The PDK used here is ASAP7 with modified .lib files: the timing, capacitance and power values were changed, while the .lef, .gds and wire RC files are unchanged. All results below are for the modified .lib, and differ from what the original PDK gives.

<file path="src/rtl/mac_pkg.sv">
// rtl/mac_pkg.sv - shared state encoding and widths for the MAC sequencer
package mac_pkg;

  localparam int MAC_DATA_W = 8;
  localparam int MAC_ACC_W  = 16;

  typedef enum logic [2:0] {
    ST_IDLE   = 3'd0,
    ST_CLEAR  = 3'd1,
    ST_STREAM = 3'd2,
    ST_DRAIN  = 3'd3,
    ST_DONE   = 3'd4
  } mac_seq_state_t;

endpackage

</file>
<file path="src/rtl/mac_en_align.sv">
// rtl/mac_en_align.sv - DEPTH-stage delay line for the accumulate enable, with synchronous flush
module mac_en_align #(
  parameter int DEPTH = 1
) (
  input  logic clk,
  input  logic rst,
  input  logic flush_i,
  input  logic strobe_i,
  output logic enable_o
);

  logic [DEPTH-1:0] sr_q, sr_d;

  always_comb begin
    sr_d    = '0;
    sr_d[0] = strobe_i;
    for (int i = 1; i < DEPTH; i++) begin
      sr_d[i] = sr_q[i-1];
    end
  end

  always_ff @(posedge clk) begin
    if (rst || flush_i) begin
      sr_q <= '0;
    end else begin
      sr_q <= sr_d;
    end
  end

  assign enable_o = sr_q[DEPTH-1];

endmodule

</file>
<file path="src/rtl/mac_seq_ctrl.sv">
// rtl/mac_seq_ctrl.sv - dot-product job sequencer owning the MAC datapath control pins
// MAC_SEQ_SAT_EN: when defined, res_data reads 16'hFFFF whenever the job overflowed.
module mac_seq_ctrl
  import mac_pkg::*;
#(
  parameter int LEN_W    = 8,
  parameter int PIPE_LAT = 1
) (
  input  logic                  clk,
  input  logic                  rst,
  input  logic                  start,
  input  logic [LEN_W-1:0]      len,
  input  logic                  abort,
  input  logic                  in_valid,
  input  logic [MAC_DATA_W-1:0] in_a,
  input  logic [MAC_DATA_W-1:0] in_b,
  output logic                  in_ready,
  output logic [MAC_DATA_W-1:0] mac_a,
  output logic [MAC_DATA_W-1:0] mac_b,
  output logic                  mac_enable,
  output logic                  mac_clear,
  input  logic [MAC_ACC_W-1:0]  mac_result,
  input  logic                  mac_overflow,
  output logic                  res_valid,
  input  logic                  res_ready,
  output logic [MAC_ACC_W-1:0]  res_data,
  output logic                  res_ovf,
  output logic                  busy,
  output logic                  len_err
);

  localparam int DRN_W = $clog2(PIPE_LAT + 1);

  mac_seq_state_t        state_q, state_d;
  logic [LEN_W-1:0]      remaining_q, remaining_d;
  logic [DRN_W-1:0]      drain_q, drain_d;
  logic [MAC_DATA_W-1:0] mac_a_q, mac_a_d, mac_b_q, mac_b_d;
  logic                  clear_q, clear_d;
  logic                  res_valid_q, res_valid_d;
  logic [MAC_ACC_W-1:0]  res_data_q, res_data_d;
  logic                  ovf_q, ovf_d;
  logic                  len_err_q, len_err_d;
  logic                  accept;
  logic                  do_abort;

  assign do_abort = abort && (state_q != ST_IDLE);

  always_comb begin
    state_d     = state_q;
    remaining_d = remaining_q;
    drain_d     = drain_q;
    mac_a_d     = '0;
    mac_b_d     = '0;
    clear_d     = 1'b0;
    res_valid_d = res_valid_q;
    res_data_d  = res_data_q;
    ovf_d       = ovf_q;
    len_err_d   = 1'b0;
    accept      = 1'b0;

    if (do_abort) begin
      state_d     = ST_IDLE;
      res_valid_d = 1'b0;
    end else begin
      case (state_q)
        ST_IDLE: begin
          if (start) begin
            if (len == '0) begin
              len_err_d = 1'b1;
            end else begin
              remaining_d = len;
              clear_d     = 1'b1;
              state_d     = ST_CLEAR;
            end
          end
        end
        ST_CLEAR: begin
          ovf_d   = 1'b0;
          state_d = ST_STREAM;
        end
        ST_STREAM: begin
          ovf_d = ovf_q | mac_overflow;
          if (in_valid) begin
            accept      = 1'b1;
            mac_a_d     = in_a;
            mac_b_d     = in_b;
            remaining_d = remaining_q - LEN_W'(1);
            if (remaining_q == LEN_W'(1)) begin
              drain_d = '0;
              state_d = ST_DRAIN;
            end
          end
        end
        ST_DRAIN: begin
          ovf_d = ovf_q | mac_overflow;
          // Last enable has landed once PIPE_LAT+1 drain cycles have elapsed.
          if (drain_q == DRN_W'(PIPE_LAT)) begin
`ifdef MAC_SEQ_SAT_EN
            res_data_d = ovf_d ? {MAC_ACC_W{1'b1}} : mac_result;
`else
            res_data_d = mac_result;
`endif
            res_valid_d = 1'b1;
            state_d     = ST_DONE;
          end else begin
            drain_d = drain_q + DRN_W'(1);
          end
        end
        ST_DONE: begin
          if (res_ready) begin
            res_valid_d = 1'b0;
            state_d     = ST_IDLE;
          end
        end
        default: state_d = ST_IDLE;
      endcase
    end
  end

  always_ff @(posedge clk) begin
    if (rst) begin
      state_q     <= ST_IDLE;
      remaining_q <= '0;
      drain_q     <= '0;
      mac_a_q     <= '0;
      mac_b_q     <= '0;
      clear_q     <= 1'b0;
      res_valid_q <= 1'b0;
      res_data_q  <= '0;
      ovf_q       <= 1'b0;
      len_err_q   <= 1'b0;
    end else begin
      state_q     <= state_d;
      remaining_q <= remaining_d;
      drain_q     <= drain_d;
      mac_a_q     <= mac_a_d;
      mac_b_q     <= mac_b_d;
      clear_q     <= clear_d;
      res_valid_q <= res_valid_d;
      res_data_q  <= res_data_d;
      ovf_q       <= ovf_d;
      len_err_q   <= len_err_d;
    end
  end

  // The operand register is the first stage, so the enable leaves alongside mac_a for PIPE_LAT=1.
  mac_en_align #(.DEPTH(PIPE_LAT)) u_en_align (
    .clk      (clk),
    .rst      (rst),
    .flush_i  (do_abort),
    .strobe_i (accept),
    .enable_o (mac_enable)
  );

  assign in_ready  = (state_q == ST_STREAM);
  assign busy      = (state_q != ST_IDLE);
  assign mac_a     = mac_a_q;
  assign mac_b     = mac_b_q;
  assign mac_clear = clear_q;
  assign res_valid = res_valid_q;
  assign res_data  = res_data_q;
  assign res_ovf   = ovf_q;
  assign len_err   = len_err_q;

endmodule

</file>
<file path="config.mk">
export PLATFORM = asap7
export DESIGN_NAME = mac_seq_ctrl
export DESIGN_NICKNAME = d
export VERILOG_FILES = /design/src/rtl/mac_pkg.sv /design/src/rtl/mac_en_align.sv /design/src/rtl/mac_seq_ctrl.sv
export SDC_FILE = /design/constraint.sdc
export NUM_CORES = 1
export LEC_CHECK = 0
export BC_NLDM_LIB_FILES = /design/modified/asap7sc7p5t_AO_RVT_FF_nldm_211120.lib /design/modified/asap7sc7p5t_INVBUF_RVT_FF_nldm_220122.lib /design/modified/asap7sc7p5t_OA_RVT_FF_nldm_211120.lib /design/modified/asap7sc7p5t_SIMPLE_RVT_FF_nldm_211120.lib /design/modified/asap7sc7p5t_SEQ_RVT_FF_nldm_220123.lib
export BUFFER_PORTS_ARGS = -buffer_cell BUFx2_ASAP7_75t_R
export CAP_MARGIN = 20
export CORE_ASPECT_RATIO = 0.8
export CORE_MARGIN = 0.5
export CORE_UTILIZATION = 40
export CORNER = BC
export DETAILED_ROUTE_END_ITERATION = 16
export PLACE_DENSITY = 0.64
export SKIP_CTS_REPAIR_TIMING = 1
export SYNTH_ARGS = -nofsm -noshare
export SYNTH_HDL_FRONTEND = slang
export SYNTH_SLANG_ARGS = --single-unit
export TNS_END_PERCENT = 30
</file>
<file path="constraint.sdc">
# times in ps, capacitances in fF
create_clock -name clk -period 460 [get_ports clk]
set_input_delay 23 -clock clk [delete_from_list [all_inputs] [get_ports clk]]
set_output_delay 23 -clock clk [all_outputs]
set_load 1 [all_outputs]
</file>
<file path="asap7_excerpts/config.mk">
# Some lines of asap7/config.mk
# A value set with ?= is a default, which the design's own settings replace.
export DONT_USE_CELLS          = *x1p*_ASAP7* *xp*_ASAP7*
export DONT_USE_CELLS          += SDF* ICG*
export IO_PLACER_H             ?= M4
export IO_PLACER_V             ?= M5
export MIN_ROUTING_LAYER       ?= M2
export MIN_CLK_ROUTING_LAYER   ?= M4
export MAX_ROUTING_LAYER       ?= M7
</file>
<file path="asap7_excerpts/tech.lef">
# Some lines of asap7/lef/asap7_tech_1x_201209.lef
LAYER M1
  TYPE ROUTING ;
  DIRECTION VERTICAL ;
  PITCH 0.036 ;
  WIDTH 0.018 ;
END M1
LAYER M2
  TYPE ROUTING ;
  DIRECTION HORIZONTAL ;
  WIDTH 0.018 ;
  PITCH 0.045 0.036 ;
END M2
LAYER M3
  TYPE ROUTING ;
  DIRECTION VERTICAL ;
  PITCH 0.036 ;
  WIDTH 0.018 ;
END M3
LAYER M4
  TYPE ROUTING ;
  DIRECTION HORIZONTAL ;
  PITCH 0.048 ;
  WIDTH 0.024 ;
END M4
LAYER M5
  TYPE ROUTING ;
  DIRECTION VERTICAL ;
  PITCH 0.048 ;
  WIDTH 0.024 ;
END M5
LAYER M6
  TYPE ROUTING ;
  DIRECTION HORIZONTAL ;
  PITCH 0.064 ;
  WIDTH 0.032 ;
END M6
LAYER M7
  TYPE ROUTING ;
  DIRECTION VERTICAL ;
  PITCH 0.064 ;
  WIDTH 0.032 ;
  TYPE ROUTING ;
  DIRECTION VERTICAL ;
END M7
# Some lines of asap7/lef/asap7sc7p5t_28_R_1x_220121a.lef
SITE asap7sc7p5t
  CLASS CORE ;
  SIZE 0.054 BY 0.270 ;
END asap7sc7p5t
</file>
<file path="asap7_excerpts/setRC.tcl">
# Some lines of asap7/setRC.tcl
# Resistance in kohm and capacitance in fF, per um of wire. Final timing uses extracted values instead.
set_layer_rc -layer M2 -resistance 4.62311E-02 -capacitance 1.84542E-01
set_layer_rc -layer M3 -resistance 3.63251E-02 -capacitance 1.53955E-01
set_layer_rc -layer M4 -resistance 2.03083E-02 -capacitance 1.89434E-01
set_layer_rc -layer M5 -resistance 1.93005E-02 -capacitance 1.71593E-01
set_layer_rc -layer M6 -resistance 1.18619E-02 -capacitance 1.76146E-01
set_layer_rc -layer M7 -resistance 1.25311E-02 -capacitance 1.47030E-01
set_wire_rc -signal -resistance 3.23151E-02 -capacitance 1.73323E-01
set_wire_rc -clock -resistance 5.13971E-02 -capacitance 1.44549E-01
</file>
<file path="asap7_excerpts/modified/cells.lib">
/* Modified .lib (not the original ASAP7 values) */
/* An excerpt, not the whole library; the values are the modified ones that the flow read. Cells:
   for some kinds of gate, the type with the most instances after synthesis of run 1. Some cells of
   the worst setup path after synthesis of run 1 are included. Some of that path's arcs have their
   delay table, with only the index points near the path's slews and loads. Of an arc's conditions,
   only those that set its delay on the path are kept. Further tables are examples, with their first
   few index points only. Units and nominal conditions, the same in each file, are given once.
   Everything else is left out. */
/* /design/modified/asap7sc7p5t_AO_RVT_FF_nldm_211120.lib (modified) */
library (asap7sc7p5t_AO_RVT_FF_nldm_211120) {
  delay_model : table_lookup;
  capacitive_load_unit (1,ff);
  leakage_power_unit : "1pW";
  time_unit : "1ps";
  voltage_unit : "1V";
  nom_voltage : 0.77;
  lu_table_template (delay_template_7x7_x1) {
    variable_1 : input_net_transition;
    variable_2 : total_output_net_capacitance;
  }
  cell (AO21x1_ASAP7_75t_R) {
    area : 0.08748;
    leakage_power () {
      value : 121.382;
    }
    pin (Y) {
      direction : output;
      function : "(A1 * A2) + (B)";
    }
    pin (A1) {
      direction : input;
      capacitance : 0.458806;
    }
    pin (A2) {
      direction : input;
      capacitance : 0.469288;
    }
    pin (B) {
      direction : input;
      capacitance : 0.469503;
    }
  }
  cell (AO21x2_ASAP7_75t_R) {
    area : 0.10206;
    pin (Y) {
      direction : output;
      function : "(A1 * A2) + (B)";
      timing () {
        related_pin : "B";
        timing_sense : positive_unate;
        timing_type : combinational;
        when : "(!A1 * A2)";
        cell_fall (delay_template_7x7_x1) {
          index_1 ("5, 10, 20");
          index_2 ("5.76, 11.52");
          values ( \
            "26.5266, 34.2662", \
            "27.738, 35.4895", \
            "30.1168, 37.811" \
          );
        }
      }
    }
    pin (A1) {
      direction : input;
      capacitance : 0.45853;
    }
    pin (A2) {
      direction : input;
      capacitance : 0.470313;
    }
    pin (B) {
      direction : input;
      capacitance : 0.4705;
    }
  }
}
/* /design/modified/asap7sc7p5t_INVBUF_RVT_FF_nldm_220122.lib (modified) */
library (asap7sc7p5t_INVBUF_RVT_FF_nldm_211120) {
  lu_table_template (delay_template_7x7_x1) {
    variable_1 : input_net_transition;
    variable_2 : total_output_net_capacitance;
  }
  power_lut_template (power_template_7x7_x1) {
    variable_1 : input_transition_time;
    variable_2 : total_output_net_capacitance;
  }
  cell (BUFx3_ASAP7_75t_R) {
    area : 0.08748;
    leakage_power () {
      value : 163.081;
    }
    pin (Y) {
      direction : output;
      function : "A";
      timing () {
        related_pin : "A";
        timing_sense : positive_unate;
        timing_type : combinational;
        cell_rise (delay_template_7x7_x1) {
          index_1 ("5, 10, 20, 40");
          index_2 ("1.44, 2.88, 5.76");
          values ( \
            "18.6746, 21.3658, 26.0313", \
            "21.1358, 23.7919, 28.4397", \
            "25.4791, 28.167, 32.835", \
            "31.2292, 34.0169, 38.7374" \
          );
        }
      }
    }
    pin (A) {
      direction : input;
      capacitance : 0.651902;
    }
  }
  cell (INVx1_ASAP7_75t_R) {
    area : 0.04374;
    leakage_power () {
      value : 79.5835;
    }
    pin (Y) {
      direction : output;
      function : "!A";
      timing () {
        related_pin : "A";
        timing_sense : negative_unate;
        timing_type : combinational;
        cell_rise (delay_template_7x7_x1) {
          index_1 ("5, 10");
          index_2 ("0.72, 1.44, 2.88");
          values ( \
            "9.36947, 12.9321, 19.9083", \
            "12.0358, 15.9658, 22.9105" \
          );
        }
      }
      internal_power () {
        related_pin : "A";
        rise_power (power_template_7x7_x1) {
          index_1 ("5, 10");
          index_2 ("0.72, 1.44, 2.88");
          values ( \
            "0.138941, 0.143097, 0.146506", \
            "0.133777, 0.136278, 0.138809" \
          );
        }
      }
    }
    pin (A) {
      direction : input;
      capacitance : 0.526461;
    }
  }
}
/* /design/modified/asap7sc7p5t_OA_RVT_FF_nldm_211120.lib (modified) */
library (asap7sc7p5t_OA_RVT_FF_nldm_211120) {
  lu_table_template (delay_template_7x7_x1) {
    variable_1 : input_net_transition;
    variable_2 : total_output_net_capacitance;
  }
  power_lut_template (power_template_7x7_x1) {
    variable_1 : input_transition_time;
    variable_2 : total_output_net_capacitance;
  }
  cell (OA211x2_ASAP7_75t_R) {
    area : 0.11664;
    leakage_power () {
      value : 120.857;
    }
    pin (Y) {
      direction : output;
      function : "(A1 * B * C) + (A2 * B * C)";
      timing () {
        related_pin : "B";
        timing_sense : positive_unate;
        timing_type : combinational;
        when : "(A1 * !A2 * C)";
        cell_rise (delay_template_7x7_x1) {
          index_1 ("5, 10, 20");
          index_2 ("1.44, 2.88, 5.76");
          values ( \
            "35.7737, 40.9176, 49.4679", \
            "37.5984, 42.7407, 51.2948", \
            "41.4202, 46.5634, 55.1103" \
          );
        }
      }
      internal_power () {
        related_pin : "C";
        when : "(!A1 * A2 * B)";
        rise_power (power_template_7x7_x1) {
          index_1 ("5, 10");
          index_2 ("1.44, 2.88, 5.76");
          values ( \
            "0.268477, 0.275495, 0.286298", \
            "0.265987, 0.272768, 0.283664" \
          );
        }
      }
    }
    pin (A1) {
      direction : input;
      capacitance : 0.411286;
    }
    pin (A2) {
      direction : input;
      capacitance : 0.433518;
    }
    pin (B) {
      direction : input;
      capacitance : 0.332133;
    }
    pin (C) {
      direction : input;
      capacitance : 0.339918;
    }
  }
}
/* /design/modified/asap7sc7p5t_SIMPLE_RVT_FF_nldm_211120.lib (modified) */
library (asap7sc7p5t_SIMPLE_RVT_FF_nldm_250407) {
  lu_table_template (delay_template_7x7) {
    variable_1 : input_net_transition;
    variable_2 : total_output_net_capacitance;
  }
  cell (AND2x2_ASAP7_75t_R) {
    area : 0.08748;
    cell_leakage_power : 104.184;
    leakage_power () {
      value : 104.184;
    }
    pin (Y) {
      direction : output;
      function : "(A * B)";
      timing () {
        related_pin : "A";
        timing_sense : positive_unate;
        timing_type : combinational;
        cell_rise (delay_template_7x7) {
          index_1 ("5, 10, 20");
          index_2 ("1.44, 2.88, 5.76");
          values ( \
            "16.1258, 18.887, 23.6501", \
            "17.2021, 19.9607, 24.7176", \
            "19.1231, 21.8963, 26.6672" \
          );
        }
      }
    }
    pin (A) {
      direction : input;
      capacitance : 0.508974;
    }
    pin (B) {
      direction : input;
      capacitance : 0.51931;
    }
  }
  cell (NAND2x1_ASAP7_75t_R) {
    area : 0.08748;
    cell_leakage_power : 156.269;
    leakage_power () {
      value : 156.269;
    }
    pin (Y) {
      direction : output;
      function : "(!A) + (!B)";
      timing () {
        related_pin : "B";
        timing_sense : negative_unate;
        timing_type : combinational;
        cell_rise (delay_template_7x7) {
          index_1 ("10, 20");
          index_2 ("0.72, 1.44");
          values ( \
            "12.4862, 15.8662", \
            "16.0739, 20.544" \
          );
        }
      }
    }
    pin (A) {
      direction : input;
      capacitance : 0.809235;
    }
    pin (B) {
      direction : input;
      capacitance : 0.810412;
    }
  }
  cell (NOR2x1_ASAP7_75t_R) {
    area : 0.08748;
    cell_leakage_power : 53.2126;
    leakage_power () {
      value : 53.2126;
    }
    pin (Y) {
      direction : output;
      function : "(!A * !B)";
      timing () {
        related_pin : "A";
        timing_sense : negative_unate;
        timing_type : combinational;
        cell_rise (delay_template_7x7) {
          index_1 ("5, 10, 20");
          index_2 ("0.72, 1.44, 2.88");
          values ( \
            "10.7772, 13.7777, 19.6464", \
            "12.713, 15.8093, 21.7073", \
            "15.2069, 18.8986, 25.4522" \
          );
        }
      }
    }
    pin (A) {
      direction : input;
      capacitance : 1.03497;
    }
    pin (B) {
      direction : input;
      capacitance : 1.04898;
    }
  }
  cell (OR4x1_ASAP7_75t_R) {
    area : 0.10206;
    cell_leakage_power : 99.7035;
    leakage_power () {
      value : 99.7035;
    }
    pin (Y) {
      direction : output;
      function : "(A) + (B) + (C) + (D)";
      timing () {
        related_pin : "C";
        timing_sense : positive_unate;
        timing_type : combinational;
        cell_fall (delay_template_7x7) {
          index_1 ("5, 10, 20");
          index_2 ("0.72, 1.44");
          values ( \
            "38.0167, 42.398", \
            "39.3747, 43.7357", \
            "42.0605, 46.4161" \
          );
        }
      }
    }
    pin (A) {
      direction : input;
      capacitance : 0.578098;
    }
    pin (B) {
      direction : input;
      capacitance : 0.540008;
    }
    pin (C) {
      direction : input;
      capacitance : 0.538854;
    }
    pin (D) {
      direction : input;
      capacitance : 0.55479;
    }
  }
  cell (XOR2x2_ASAP7_75t_R) {
    area : 0.16038;
    cell_leakage_power : 274.433;
    leakage_power () {
      value : 274.433;
    }
    pin (Y) {
      direction : output;
      function : "(A * !B) + (!A * B)";
      timing () {
        related_pin : "A";
        timing_sense : non_unate;
        timing_type : combinational;
        cell_rise (delay_template_7x7) {
          index_1 ("5, 10, 20");
          index_2 ("1.44, 2.88, 5.76");
          values ( \
            "40.8394, 45.41, 53.1906", \
            "43.4335, 48.0115, 55.7905", \
            "47.9452, 52.5269, 60.3108" \
          );
        }
      }
    }
    pin (A) {
      direction : input;
      capacitance : 0.816577;
    }
    pin (B) {
      direction : input;
      capacitance : 0.887027;
    }
  }
}
/* /design/modified/asap7sc7p5t_SEQ_RVT_FF_nldm_220123.lib (modified) */
library (asap7sc7p5t_SEQ_RVT_FF_nldm_220123) {
  lu_table_template (delay_template_7x7) {
    variable_1 : input_net_transition;
    variable_2 : total_output_net_capacitance;
  }
  power_lut_template (passive_power_template_7x1) {
    variable_1 : input_transition_time;
  }
  cell (DFFHQNx1_ASAP7_75t_R) {
    area : 0.2916;
    leakage_power () {
      value : 307.424;
    }
    pin (QN) {
      direction : output;
      function : "IQN";
      timing () {
        related_pin : "CLK";
        timing_sense : non_unate;
        timing_type : rising_edge;
        cell_fall (delay_template_7x7) {
          index_1 ("5, 10");
          index_2 ("0.72, 1.44, 2.88");
          values ( \
            "44.7872, 49.7467, 57.776", \
            "46.9069, 51.8708, 59.902" \
          );
        }
      }
    }
    pin (CLK) {
      direction : input;
      capacitance : 0.51157;
      internal_power () {
        when : "(!D * !QN)";
        fall_power (passive_power_template_7x1) {
          index_1 ("5, 10, 20");
          values ( \
            "0.620447, 0.615439, 0.610982" \
          );
        }
      }
    }
    pin (D) {
      direction : input;
      capacitance : 0.608923;
    }
    ff (IQN,IQNN) {
      clocked_on : "CLK";
      next_state : "!D";
    }
  }
}
</file>
The following results are with the modified .lib, not the original.
---- Yosys cells after proc, flatten, opt, wreduce, memory -nomap -nowiden ----
Cells that the tools add are included.
cells by class
  reduce and logical (&&, ||, !) cells .... 20
  add/sub/neg operators ................... 2
  equal/unequal tests ..................... 11
  multiplexer cells ....................... 22
  bitwise operators ....................... 6
operators with widths
  kind                   count
  $mux W8                3
  $mux W3                6
  $pmux W8 S2            1
  $pmux W3 S5            1
  $ne A2 B2 Y1 const B   5
  $eq A8 B1 Y1 const B   1
  $logic_not A8 Y1       1
  $mux W1                8
  $reduce_bool A2 Y1     4
  $reduce_or A4 Y1       2
  $sub A8 B1 Y8 const B  1
  $eq A3 B2 Y1 const B   2
  $pmux W1 S2            3
  $reduce_and A3 Y1      2
  $reduce_and A6 Y1      1
  $not A1 Y1             5
  $reduce_and A5 Y1      1
  $reduce_and A4 Y1      1
  $reduce_or A2 Y1       2
  $eq A3 B1 Y1 const B   1
  $eq A3 B3 Y1 const B   1
  $logic_not A3 Y1       1
  $reduce_bool A3 Y1     1
  $reduce_or A3 Y1       1
  6 further kinds        6
storage, ports and cells
  output and inout port bits .............. 39
  bits of input ports ..................... 47
  register bits ........................... 49
  word-level logic and storage cells ...... 72

---- Longest topological paths before layout ----
Gate-level depths: netlist of run 1.
  depth after elaboration ................. 4
  gate-level depth with buffers ........... 8
  depth with buffers taken out ............ 6

---- Hierarchy ----
From an unflattened synthesis of run 1, not the netlist that was laid out.
unflattened totals
  cells, all modules ...................... 263
  area total of the unflattened synthesis .. 32.615 um^2
modules (own cells, without submodules)
  module        sequential area each (um^2)  area an instance (um^2)  times used  cells an instance
  mac_seq_ctrl  13.997                       32.061                   1           258
  mac_en_align  0.292                        0.554                    1           5

---- Worst setup path after synthesis of run 1 ----
Ideal clock, no wire load.
  path kind ............................... register -> register
  from .................................... register state_q[0]
  to ...................................... register res_data_q[10] (netlist: res_data[10])
  required time ........................... 438.8 ps
  arrival ................................. 254.5 ps
  path buffers ............................ 3
  path slack .............................. 184.3 ps
  cell stages (with the launch flop) ...... 8
  clock period less this slack ............ 275.7 ps
  library setup time ...................... 21.2 ps
  cell sequence ........................... DFFHQNx1 BUFx6f OR4x1 AO21x2 BUFx6f NAND2x1 OA211x2 BUFx3
on the way
  word-level cells in the longest chain between the ends .. 4
  elaborated cells between the ends (all ways) .. 5
  those cells by class .................... eq/ne: 1; bitwise: 1; reduce/logical: 3
RTL lines
  element                               RTL line             source
  start: declaration                    mac_seq_ctrl.sv:34   mac_seq_state_t state_q, state_d;
  start signal: assignment              mac_seq_ctrl.sv:133  state_q <= state_d;
  $reduce_bool A3 Y1                    mac_seq_ctrl.sv:46   assign do_abort = abort && (state_q != ST_IDLE);
  $logic_and A1 B1 Y1                   mac_seq_ctrl.sv:46
  $not A1 Y1 (no source line)           --
  $reduce_and A3 Y1 (no source line) *  --
  end signal: assignment                mac_seq_ctrl.sv:140  res_data_q <= res_data_d;
  end: declaration                      mac_seq_ctrl.sv:40   logic [MAC_ACC_W-1:0] res_data_q, res_data_d;
Mark *: on every way between the ends. The rest lies on a longest branch, timed or not.
A chain may end at the register's enable or synchronous reset.

---- Worst setup path in the final report of run 1 ----
  from .................................... register state_q[1]
  to ...................................... output in_ready
on the way
  word-level cells in the longest chain between the ends .. 1
RTL lines
  element           RTL line             source
  $eq A3 B2 Y1      mac_seq_ctrl.sv:155  assign in_ready = (state_q == ST_STREAM);
  end: declaration  mac_seq_ctrl.sv:17   output logic in_ready,
No other way between the ends.

---- Cells and area after synthesis of run 1, for the excerpt's cell types ----
cells by type
  library cell      count  area (um^2)
  INVx1             51     2.231
  DFFHQNx1          49     14.288
  AND2x2            21     1.837
  BUFx3             19     1.662
  NAND2x1           18     1.575
  OA211x2           17     1.983
  AO21x1            11     0.962
  OR4x1             4      0.408
  NOR2x1            4      0.350
  XOR2x2            1      0.160
  AO21x2            1      0.102
  other types (22)  72     7.757
  all cells         268    33.315

---- Worst setup path after synthesis of run 1, arc by arc ----
Ideal clock, no wire load.
start of the path
  path kind ............................... register -> register
  clock arrival at the launching flip-flop .. 0.0 ps
arcs
  library cell  pins       edge in and out  slew at the input (ps)  fanout  output load (fF)  cell delay (ps)  output arrival (ps)
  DFFHQNx1      CLK -> QN  rise -> fall     0.0                     2       1.79              49.6             49.6
  BUFx6f        A -> Y     fall -> fall     26.6                    10      5.80              31.5             81.1
  OR4x1         C -> Y     fall -> fall     14.4                    2       1.00              42.2             123.4
  AO21x2        B -> Y     fall -> fall     17.5                    5       6.34              30.3             153.7
  BUFx6f        A -> Y     fall -> fall     21.2                    10      5.84              29.6             183.3
  NAND2x1       B -> Y     fall -> rise     14.1                    1       0.33              11.9             195.2
  OA211x2       B -> Y     rise -> rise     18.2                    1       0.65              37.9             233.1
  BUFx3         A -> Y     rise -> rise     14.2                    1       0.61              21.4             254.5
end of the path
  arrival ................................. 254.5 ps
  required time ........................... 438.8 ps
  path slack .............................. 184.3 ps

The following results are with the modified .lib, not the original.
==> metrics.txt, run 1 <==
average routed wire per standard cell 1.307 um; Mapped Nets between 300 and 400; post-route DRC violation count 0; Crit Path Category reg -> out; Worst VDD drop between 3 and 4 mV; clock skew about 6.6 ps; CTS tree done; Yosys reg bits 49; Crit path largest cell delay 89 ps; DRT Wirelength approximately 600 um; vias approximately 2.7k; Worst-Skew Late Latency roughly 71 ps; Pre-antenna DRT Iters 4; Worst setup EP type output port; Clock Pin Slew Worst Setup and Hold Paths 54 ps; largest net degree at the start of global routing 33; 1st-iter DRT viols 58; DIE AREA 102.6 um2; hold path depth 4; Worst Hold Endpoint remaining_q[4]; Req. time, crit path around 440 ps; CP max stage cell DFFHQNx1; Util after Layout between 50 and 60%; crit path DAT 331 ps; H-tree levels 2; Max-cap violations 0; Setup-failing EPs final 0; Die W between 10 and 15 um; row count 30; hold_ws approximately 2.5 ps; post-route clock period utilization just under 80%; DIE HEIGHT between 9 and 10 um; initial core utilization roughly two fifths; warning count from the yosys run 1; crit path max fanout 11; Fillers roughly 440; Core Footprint ~82 um2; largest cells by area after synthesis DFFHQNx1 43%, INVx1 6.7%, OA211x2 6.0%; setup slack, reg-to-reg between 100 and 150 ps; GRT Total Usage 6.819%; Async S/R FF share, synth 0%; worst r2r path cells 6; outcome finished, final reports clean; clock root buffer BUFx2; detailed-placement wirelength estimate approximately 430 um; PwrDens a little under 10,000 mW/mm2; mapped cell area approximately 33 um2; final hold vios 0; RR Startpoint state_q[1]; post-route ant nets 0; post-synthesis cell type count 33; Crit path top cell by count INVx2; crit path cell chain INVx2 > NAND2x2 > INVx2 > BUFx2; RSZ-0062 raised after global routing no; FF-to-FF End mac_a[0]; Synth area leader DFFHQNx1; Max clock buf depth 2; hold path start rst; I/O Pins between 80 and 90; post-route minimum period between 300 and 400 ps; Most used DFF post-synth DFFHQNx1; fmax approximately 2800 MHz; Synth Instances roughly 270; syn_area_per_cell between 0.1 and 0.15 um2; routability congestion estimate approximately 0.52; Port Buf Inserts 85; vias in the first global route around 2.3k; leakage roughly 44 nW; Final nets about 460; Slew Limit Headroom 44.46%; Fin Setup TNS 0 ps; first-pass GRT wire length a little over 900 um; area fraction of the dominant cell type after synthesis about 43%; Setup crit start kind flop; fraction of final layout cells sized beyond drive strength 1 58.60%; clk sinks a little under 50; area grow syn2layout 34.92%; diode count 0; Hold WC Path Type in -> reg; Final Max Tran Viols 0; Worst Max-Slew Pin Slew approximately 180 ps; Num CTS Buffers 5; sequential area share after synthesis 42.89%; vias per inst ~5.7; grt ovf 0
-- Yosys cell counts (3+ instances only) --
library cell / count
INVx1: 51
DFFHQNx1: 49
AND2x2: 21
BUFx3: 19
NAND2x1: 18
OA211x2: 17
AND3x1: 12
AO21x1: 11
OA21x2: 10
BUFx6f: 6
AND4x1: 5
AO32x1: 5
BUFx2: 5
NOR2x1: 4
OAI21x1: 4
OR4x1: 4
OR2x2: 3
OR4x2: 3
-- cell type report --
class                      count  area [um2]  share of cell area [%]
sequential                    49       14.29                   31.79
multi-input combinational    133       13.30                   29.58
timing repair buffer         169       12.32                   27.41
inverter                      54       2.449                   5.449
tap                           60       1.750                   3.892
clock inverter                 3      0.4811                   1.070
clock buffer                   5      0.3645                  0.8109
-- layer usage --
metal | track usage (%) | routed length (um)
M2 | 15.86 | 242
M3 | 12.01 | 280
M4 | 2.550 | 62
M5 | 3.269 | 31
M6 | 0 | 1
M7 | 0 | 0
-- kinds of logic (layout without fill, tap and decap cells) --
group,count (synthesis),after routing,synth area share [%]
flops,49,49,42.89
buf+inv,86,231,17.20
xor+xnor,1,1,0.4814
compound gates,53,53,17.33
simple gates,79,79,22.10
-- power breakdown --
part	total [mW]	switching (mW)	internal, mW
Sequential	0.180	0.0178	0.163
Clock	0.0816	0.0553	0.0262
Combinational	0.176	0.0763	0.0992
Total	0.438	0.150	0.288
-- per-stage QoR --
stage | cell area [um2] | power [mW] | setup WS (ps) | cells
floorplan | 33.32 | 0.3245 | 184.3 | 268
global placement | 37.98 | 0.3391 | 154.4 | 381
detailed placement | 37.98 | 0.3384 | 152.5 | 381
CTS | 38.83 | 0.4196 | 104.8 | 389
global route | 44.95 | 0.4542 | 88.59 | 473
finish | 44.95 | 0.4376 | 105.5 | 473
-- flip-flops by register name, summed over array words and instances (netlist names) --
| name | count |
|---|---|
| mac_b | 8 |
| remaining_q | 8 |
| res_valid | 1 |
| mac_clear | 1 |
| len_err | 1 |
| u_en_align.enable_o | 1 |
| res_ovf | 1 |
| mac_a | 8 |
| drain_q | 1 |
| state_q | 3 |
| res_data | 16 |
-- layout by cell type (no fill, tap or decap) --
cell type	n
BUFx2	174
INVx1	51
DFFHQNx1	49
AND2x2	21
NAND2x1	18
OA211x2	17
AND3x1	12
AO21x1	11
OA21x2	10
AND4x1	5
AO32x1	5
OR4x1	4
OAI21x1	4
NOR2x1	4
OR4x2	3
OR2x2	3
INVx2	2
NAND2x2	2
AND3x2	2
AND4x2	2
OR3x1	2
AOI21x1	2
INVx5	1
AO21x2	1
XOR2x2	1
AND5x1	1
AOI22x1	1
OAI22x1	1
AO22x1	1
INVx4	1
CKINVDCx8	1
INVx3	1
-- how the worst max path moves through the flow --
stage,startpoint,slack (ps),end,depth (start not counted)
2_1_floorplan,state_q[0],184,res_data[10],7
3_3_place_gp,rst,154,mac_a[0],5
3_5_place_dp,rst,153,mac_a[0],5
4_1_cts,state_q[1],105,in_ready,4
5_1_grt,state_q[1],89,in_ready,4
6_report,state_q[1],106,in_ready,4
-- worst max-delay path: cells and delay by family, from the launching register on --
kind / cells / cell delay, ps
buffers and inverters: 3 / 115
and+or+nand+nor: 1 / 55
DFF: 1 / 89
No activity file was read; power rests on OpenSTA's default activity.
==> inputs of run 2 (changes only) <==
--- a/config.mk
+++ b/config.mk
@@ -5,6 +5,7 @@
 export SDC_FILE = /design/constraint.sdc
 export NUM_CORES = 1
 export LEC_CHECK = 0
+export ABC_AREA = 1
 export BC_NLDM_LIB_FILES = /design/modified/asap7sc7p5t_AO_RVT_FF_nldm_211120.lib /design/modified/asap7sc7p5t_INVBUF_RVT_FF_nldm_220122.lib /design/modified/asap7sc7p5t_OA_RVT_FF_nldm_211120.lib /design/modified/asap7sc7p5t_SIMPLE_RVT_FF_nldm_211120.lib /design/modified/asap7sc7p5t_SEQ_RVT_FF_nldm_220123.lib
 export BUFFER_PORTS_ARGS = -buffer_cell BUFx2_ASAP7_75t_R
 export CAP_MARGIN = 20
==> constraint.sdc (replaced) <==
# times in ps, capacitances in fF
create_clock -name clk -period 350 [get_ports clk]
set_input_delay 17.5 -clock clk [delete_from_list [all_inputs] [get_ports clk]]
set_output_delay 17.5 -clock clk [all_outputs]
set_load 1 [all_outputs]
The following results are with the modified .lib, not the original.
==> metrics.txt, run 2 <==
Fillers 439 (-1.1%); detailed-placement wirelength estimate 461.9 um (+7.3%); Pre-antenna DRT Iters 2 (-2); area grow syn2layout 46.40%; Async S/R FF share, synth 0% (unchanged); 1st-iter DRT viols 33 (-43%); hold path start mac_result[0]; Worst-Skew Late Latency 71 ps (about the same); GRT Total Usage 6.797% (-0.023 points); Max-cap violations 0 (unchanged); FF-to-FF End remaining_q[6]; crit path cell chain INVx4 > AND3x2 > BUFx2; failing checks negative hold slack; clock skew 6.395 ps (-0.1651 ps); Crit Path Category reg -> out; Critical path origin state_q[1]; Final nets 508 (+11%); diode count 0 (unchanged); Die W 11.22 um (+0.16%); area fraction of the dominant cell type after synthesis 42.74% (-0.15 points); most frequent cell after synthesis INVx1; I/O Pins 86 (unchanged); final hold vios 16 (+16); top cells by count, synth 71 x INVx1, 49 x DFFHQNx1, 34 x AOI21x1; post-route minimum period between 200 and 300 ps; Max clock buf depth 2 (unchanged); post-route clock period utilization 83.80%; row count 30 (unchanged); Port Buf Inserts 85 (unchanged); Synth area leader DFFHQNx1; Mapped Nets 321 (+1.9%); clk sinks 49 (unchanged); Worst setup EP type output port; syn_area_per_cell 0.1220 um2 (-1.8%); Req. time, crit path 333 ps (-104 ps); wire length on M2 273 um (+13%); DIE AREA 103.0 um2 (+0.32%); crit path DAT 276 ps (-56 ps); vias 2,824 (+5.6%); RSZ-0062 raised after global routing no; Hold WC Path Type in -> reg; average routed wire per standard cell 1.251 um (-4.3%); Setup crit end in_ready; initial core utilization 40.66% (+0.14 points); largest net degree at the start of global routing 25 (-24%); number of flip-flops in the largest register 16 (unchanged); warning count from the yosys run 1 (unchanged); sequential area share after synthesis 42.74% (-0.15 points); CTS tree done; setup slack, reg-to-reg 84 ps (-61 ps); Synth Instances 274 (+2.2%); Worst VDD drop 3.750 mV (+22%); Yosys reg bits 49 (unchanged); DRT Wirelength 653 um (+5.7%); H-tree levels 2 (unchanged); critical path depth in cells 3 (-1); post-synthesis cell type count 29 (-12%); delay-heaviest family, CP flip-flops; Top Metal Used M5; commonest cells after routing, fill and taps aside 192 x BUFx2, 71 x INVx1, 49 x DFFHQNx1; Clock Pin Slew Worst Setup and Hold Paths 55 ps (about the same); Worst Max-Slew Pin Slew 104.8 ps (-72.95 ps); routed length on M4 59 um (-4.8%); number of buffers and inverters on the critical path 2 (-1); Setup-failing EPs final 0 (unchanged); largest cells by area after synthesis DFFHQNx1 43%, AOI21x1 12%, INVx1 9.3%; Fin Setup TNS 0 ps (unchanged); post-route DRC violation count 0 (unchanged); M3 wire len 293 um (+4.6%); crit path max fanout 9 (-2); RR Startpoint state_q[1]; Setup crit start kind flop; Final Max Tran Viols 0 (unchanged); mapped cell area 33.43 um2 (+0.35%); vias per inst 5.410 (-4.3%); Crit path largest cell delay 88 ps (about the same); PwrDens 13,240 mW/mm2 (+36%); CP max stage cell DFFHQNx1; hold_ws -31.47 ps (-33.96 ps); Core Footprint 82.23 um2 (unchanged); outcome finished, violations left; first-pass GRT wire length 914 um (-1.1%); leakage 46.07 nW (+4.9%); fmax 3410 MHz; DP Worst Slack 100.2 ps (-52.37 ps); Most used DFF post-synth DFFHQNx1; Slew Limit Headroom 67.26% (+23 points); Final Worst Setup Slack 56.71 ps (-48.83 ps); grt ovf 0 (unchanged); post-route ant nets 0 (unchanged); vias in the first global route 2,189 (-2.8%); most common cell after layout, fill and taps aside BUFx2; DIE HEIGHT 9.177 um (+0.16%); fraction of final layout cells sized beyond drive strength 1 51.73% (-6.9 points); routability congestion estimate 0.4919 (-5.9%); clock root buffer BUFx2; Num CTS Buffers 5 (unchanged); worst r2r path cells 8 (+2)
run 2: cell count changes in the layout (fill, tap and decap cells not counted), moves of 5 or more:
cell      change
AOI21x1      +32
INVx1        +20
BUFx2        +18
OA211x2      -16
AO21x1       +15
NAND2x1      -13
AND2x2        +9
OA21x2        -9
AND3x1        -7
AOI211x1      +7
AO32x1        -5
run 2: worst min-delay path by stage:
stage	endpoint	slack (ps)	cells after the start
after global routing	res_data[13]	-34	4
after floorplan	len_err	16	1
after global placement	mac_b[1]	36	2
final	res_data[0]	-31	4
after CTS	mac_b[1]	-47	2
after detailed placement	mac_a[0]	36	2
run 2: tightest hold or removal path, delay by kind of cell:
family          cells  cell delay (ps)
compound gates      2               20
buf+inv             2               25
run 2: cell families (layout without fill, tap and decap cells):
kind of cell	Yosys count	after routing	share of synthesized area, %
buffers and inverters	85	273	13.34
flip-flops	49	49	42.74
AND/OR/NAND/NOR	60	60	16.70
AO/OA/AOI/OAI	78	78	26.25
XOR/XNOR	2	2	0.9594
run 2: layout make-up:
| class | instances | area, um2 | area share, % |
|---|---|---|---|
| inverter | 78 | 3.703 | 7.566 |
| multi-input combinational | 140 | 14.68 | 30.00 |
| clock buffer | 5 | 0.3645 | 0.7447 |
| timing repair buffer | 187 | 13.63 | 27.85 |
| sequential | 49 | 14.29 | 29.19 |
| tap | 60 | 1.750 | 3.575 |
| clock inverter | 3 | 0.5249 | 1.072 |
run 2: report_power, final:
| group | switching, mW | internal (mW) |
|---|---|---|
| Combinational | 0.146 | 0.149 |
| Sequential | 0.0245 | 0.221 |
| Clock | 0.0728 | 0.0346 |
run 2: metal layers:
layer | vias up | track usage [%]
M2 | 1427 | 16.63
M5 | 0 | 2.487
M7 | - | 0
M4 | 48 | 2.351
M3 | 128 | 11.92
M6 | 0 | 0
M1 | 1221 | -
run 2: per-stage QoR:
stage                     instance area (um2)  total power [mW]  cells  hold WS (ps)  util, %
after floorplan                         33.43            0.4827    274         15.73        -
after global routing                    48.95            0.6755    522        -34.13    59.52
final                                   48.95            0.6482    522        -31.47    59.52
after CTS                               41.51            0.6197    420        -46.98    50.48
after detailed placement                40.62            0.5141    412         36.24    49.40
after global placement                  40.62            0.5138    412         36.24    49.40
==> inputs of run 3 (changes only) <==
==> constraint.sdc (replaced) <==
# times in ps, capacitances in fF
create_clock -name clk -period 270 [get_ports clk]
set_input_delay 13.5 -clock clk [delete_from_list [all_inputs] [get_ports clk]]
set_output_delay 13.5 -clock clk [all_outputs]
set_load 1 [all_outputs]
The following results are with the modified .lib, not the original.
==> metrics.txt, run 3 (synthesized netlist as in run 2, its figures left out) <==
post-route ant nets 0 (unchanged); Worst setup EP type flop; vias 2,826 (+0.071%); Num CTS Buffers 5 (unchanged); grt M2 use 16.47% (-0.16 points); Max clock buf depth 2 (unchanged); wire length on M2 264 um (-3.3%); DP Worst Slack 22.66 ps (-77.51 ps); fmax about 3800 MHz; Crit Path Category reg -> reg; outcome finished, violations left; Max-cap violations 0 (unchanged); hold path depth 4 (unchanged); M3 wire len 315 um (+7.5%); Crit path top cell by count INVx4; Final Worst Setup Slack 7.006 ps (-49.71 ps); post-route DRC violation count 0 (unchanged); commonest cells after routing, fill and taps aside 190 x BUFx2, 70 x INVx1, 47 x DFFHQNx1; H-tree levels 2 (unchanged); post-route clock period utilization around 97%; GR M3 Demand/Resource 12.93% (+1.0 points); Slew Limit Headroom 65.76% (-1.5 points); GRT Total Usage 6.983% (+0.19 points); crit path DAT 318 ps (+43 ps); vias per inst 5.312 (-1.8%); FF-to-FF End res_data[5]; DRT Wirelength 665 um (+1.8%); first-pass GRT wire length 926 um (+1.3%); Worst Hold Endpoint remaining_q[0]; most common cell after layout, fill and taps aside BUFx2; crit path max fanout 16 (+7); largest net degree at the start of global routing 24 (-4.0%); Worst VDD drop 5.587 mV (+49%); fraction of final layout cells sized beyond drive strength 1 53.39% (+1.7 points); clock root buffer BUFx2; diode count 0 (unchanged); grt ovf 0 (unchanged); initial core utilization 40.66% (unchanged); Setup crit start kind flop; Final nets 518 (+2.0%); CTS tree done; number of flip-flops in the largest register 16 (unchanged); setup slack, reg-to-reg 7 ps (-77 ps); 1st-iter DRT viols 42 (+27%); average routed wire per standard cell 1.250 um (about the same); Port Buf Inserts 85 (unchanged); detailed-placement wirelength estimate 467.8 um (+1.3%); crit path cell chain INVx4 > BUFx3 > AND4x1 > AND2x2 > INVx4 > AOI21x1; Fillers 453 (+3.2%); area grow syn2layout 49.89%; grt peak-use layer M2; Worst Max-Slew Pin Slew 109.6 ps (+4.788 ps); DIE HEIGHT 9.177 um (unchanged); hold path start len[0]; Req. time, crit path 325 ps (-7 ps); CP max stage cell DFFHQNx2; Pre-antenna DRT Iters 2 (unchanged); RR Startpoint state_q[1]; hold_ws -29.98 ps (+1.490 ps); routed length on M4 60 um (+1.7%); Die W 11.22 um (unchanged); row count 30 (unchanged); Hold WC Path Type in -> reg; leakage 47.71 nW (+3.5%); clk sinks 49 (unchanged); Crit path largest cell delay 86 ps (-2 ps); Final Max Tran Viols 0 (unchanged); I/O Pins 86 (unchanged); total chip power 0.9022 mW (+39%); vias in the first global route 2,226 (+1.7%); routability congestion estimate 0.5051 (+2.7%); failing checks negative hold slack; Worst-Skew Late Latency 71 ps (about the same); Clock Pin Slew Worst Setup and Hold Paths 57 ps (+2 ps); Core Footprint 82.23 um2 (unchanged); PwrDens 18,000 mW/mm2 (+36%); Setup-failing EPs final 0 (unchanged); post-route minimum period approximately 260 ps; final hold vios 8 (-8); clock skew 7.495 ps (+1.100 ps); worst r2r path cells 6 (-2); GRT M4 Usage 1.992% (-0.36 points); DIE AREA 103.0 um2 (unchanged)
run 3: cell types whose count changed in the layout (fill, tap and decap cells not counted), sizes merged:
cell  change
BUF      +10
run 3: stage by stage:
stage | utilization (%) | hold slack, ps | cell area, um2 | setup TNS [ps] | cells
2_1_floorplan | - | 11.73 | 33.43 | 0 | 274
5_1_grt | 60.94 | -34.72 | 50.11 | -1.357 | 532
6_report | 60.94 | -29.98 | 50.11 | 0 | 532
4_1_cts | 50.80 | -52.97 | 41.77 | -31.31 | 423
3_3_place_gp | 49.72 | 32.11 | 40.88 | 0 | 415
3_5_place_dp | 49.72 | 32.19 | 40.88 | 0 | 415
run 3: worst max-delay path by stage:
stage               start              to  slack [ps]
2_1_floorplan  state_q[1]  remaining_q[6]          32
3_3_place_gp   state_q[1]  remaining_q[6]          27
4_1_cts        state_q[1]        in_ready         -21
3_5_place_dp   state_q[1]  remaining_q[6]          23
5_1_grt        state_q[1]            busy          -1
6_report       state_q[1]     res_data[5]           7
run 3: metal layers:
metal | vias up | part of all wire (%)
M4 | 50 | 9.0
M5 | 0 | 3.6
M3 | 151 | 47
M7 | - | 0
M6 | 0 | 0
M2 | 1384 | 40
M1 | 1241 | -
run 3: layout make-up:
type                    instances  area (um2)  area share [%]
clock buffers                   5      0.3645          0.7274
clock inverters                 3      0.5249           1.047
inverters                      78       3.718           7.419
multi-input cells             140       14.78           29.50
flip-flops and latches         49       14.32           28.57
well taps                      60       1.750           3.491
repair buffers                197       14.65           29.24
run 3: power by group:
| part | leakage (nW) | total, mW | switching [mW] | internal, mW |
|---|---|---|---|---|
| Combinational | 30.3 | 0.445 | 0.201 | 0.244 |
| Clock | 0.872 | 0.139 | 0.0946 | 0.0448 |
| Sequential | 16.6 | 0.318 | 0.0307 | 0.287 |
| Total | 47.7 | 0.902 | 0.326 | 0.576 |
run 3: worst max-delay path: cells and delay by family, from the launching register on:
kind                   cells  cell delay, ps
DFF                        1              86
buffers and inverters      3              85
and+or+nand+nor            2              55
AOI/OAI and AO/OA          1              16
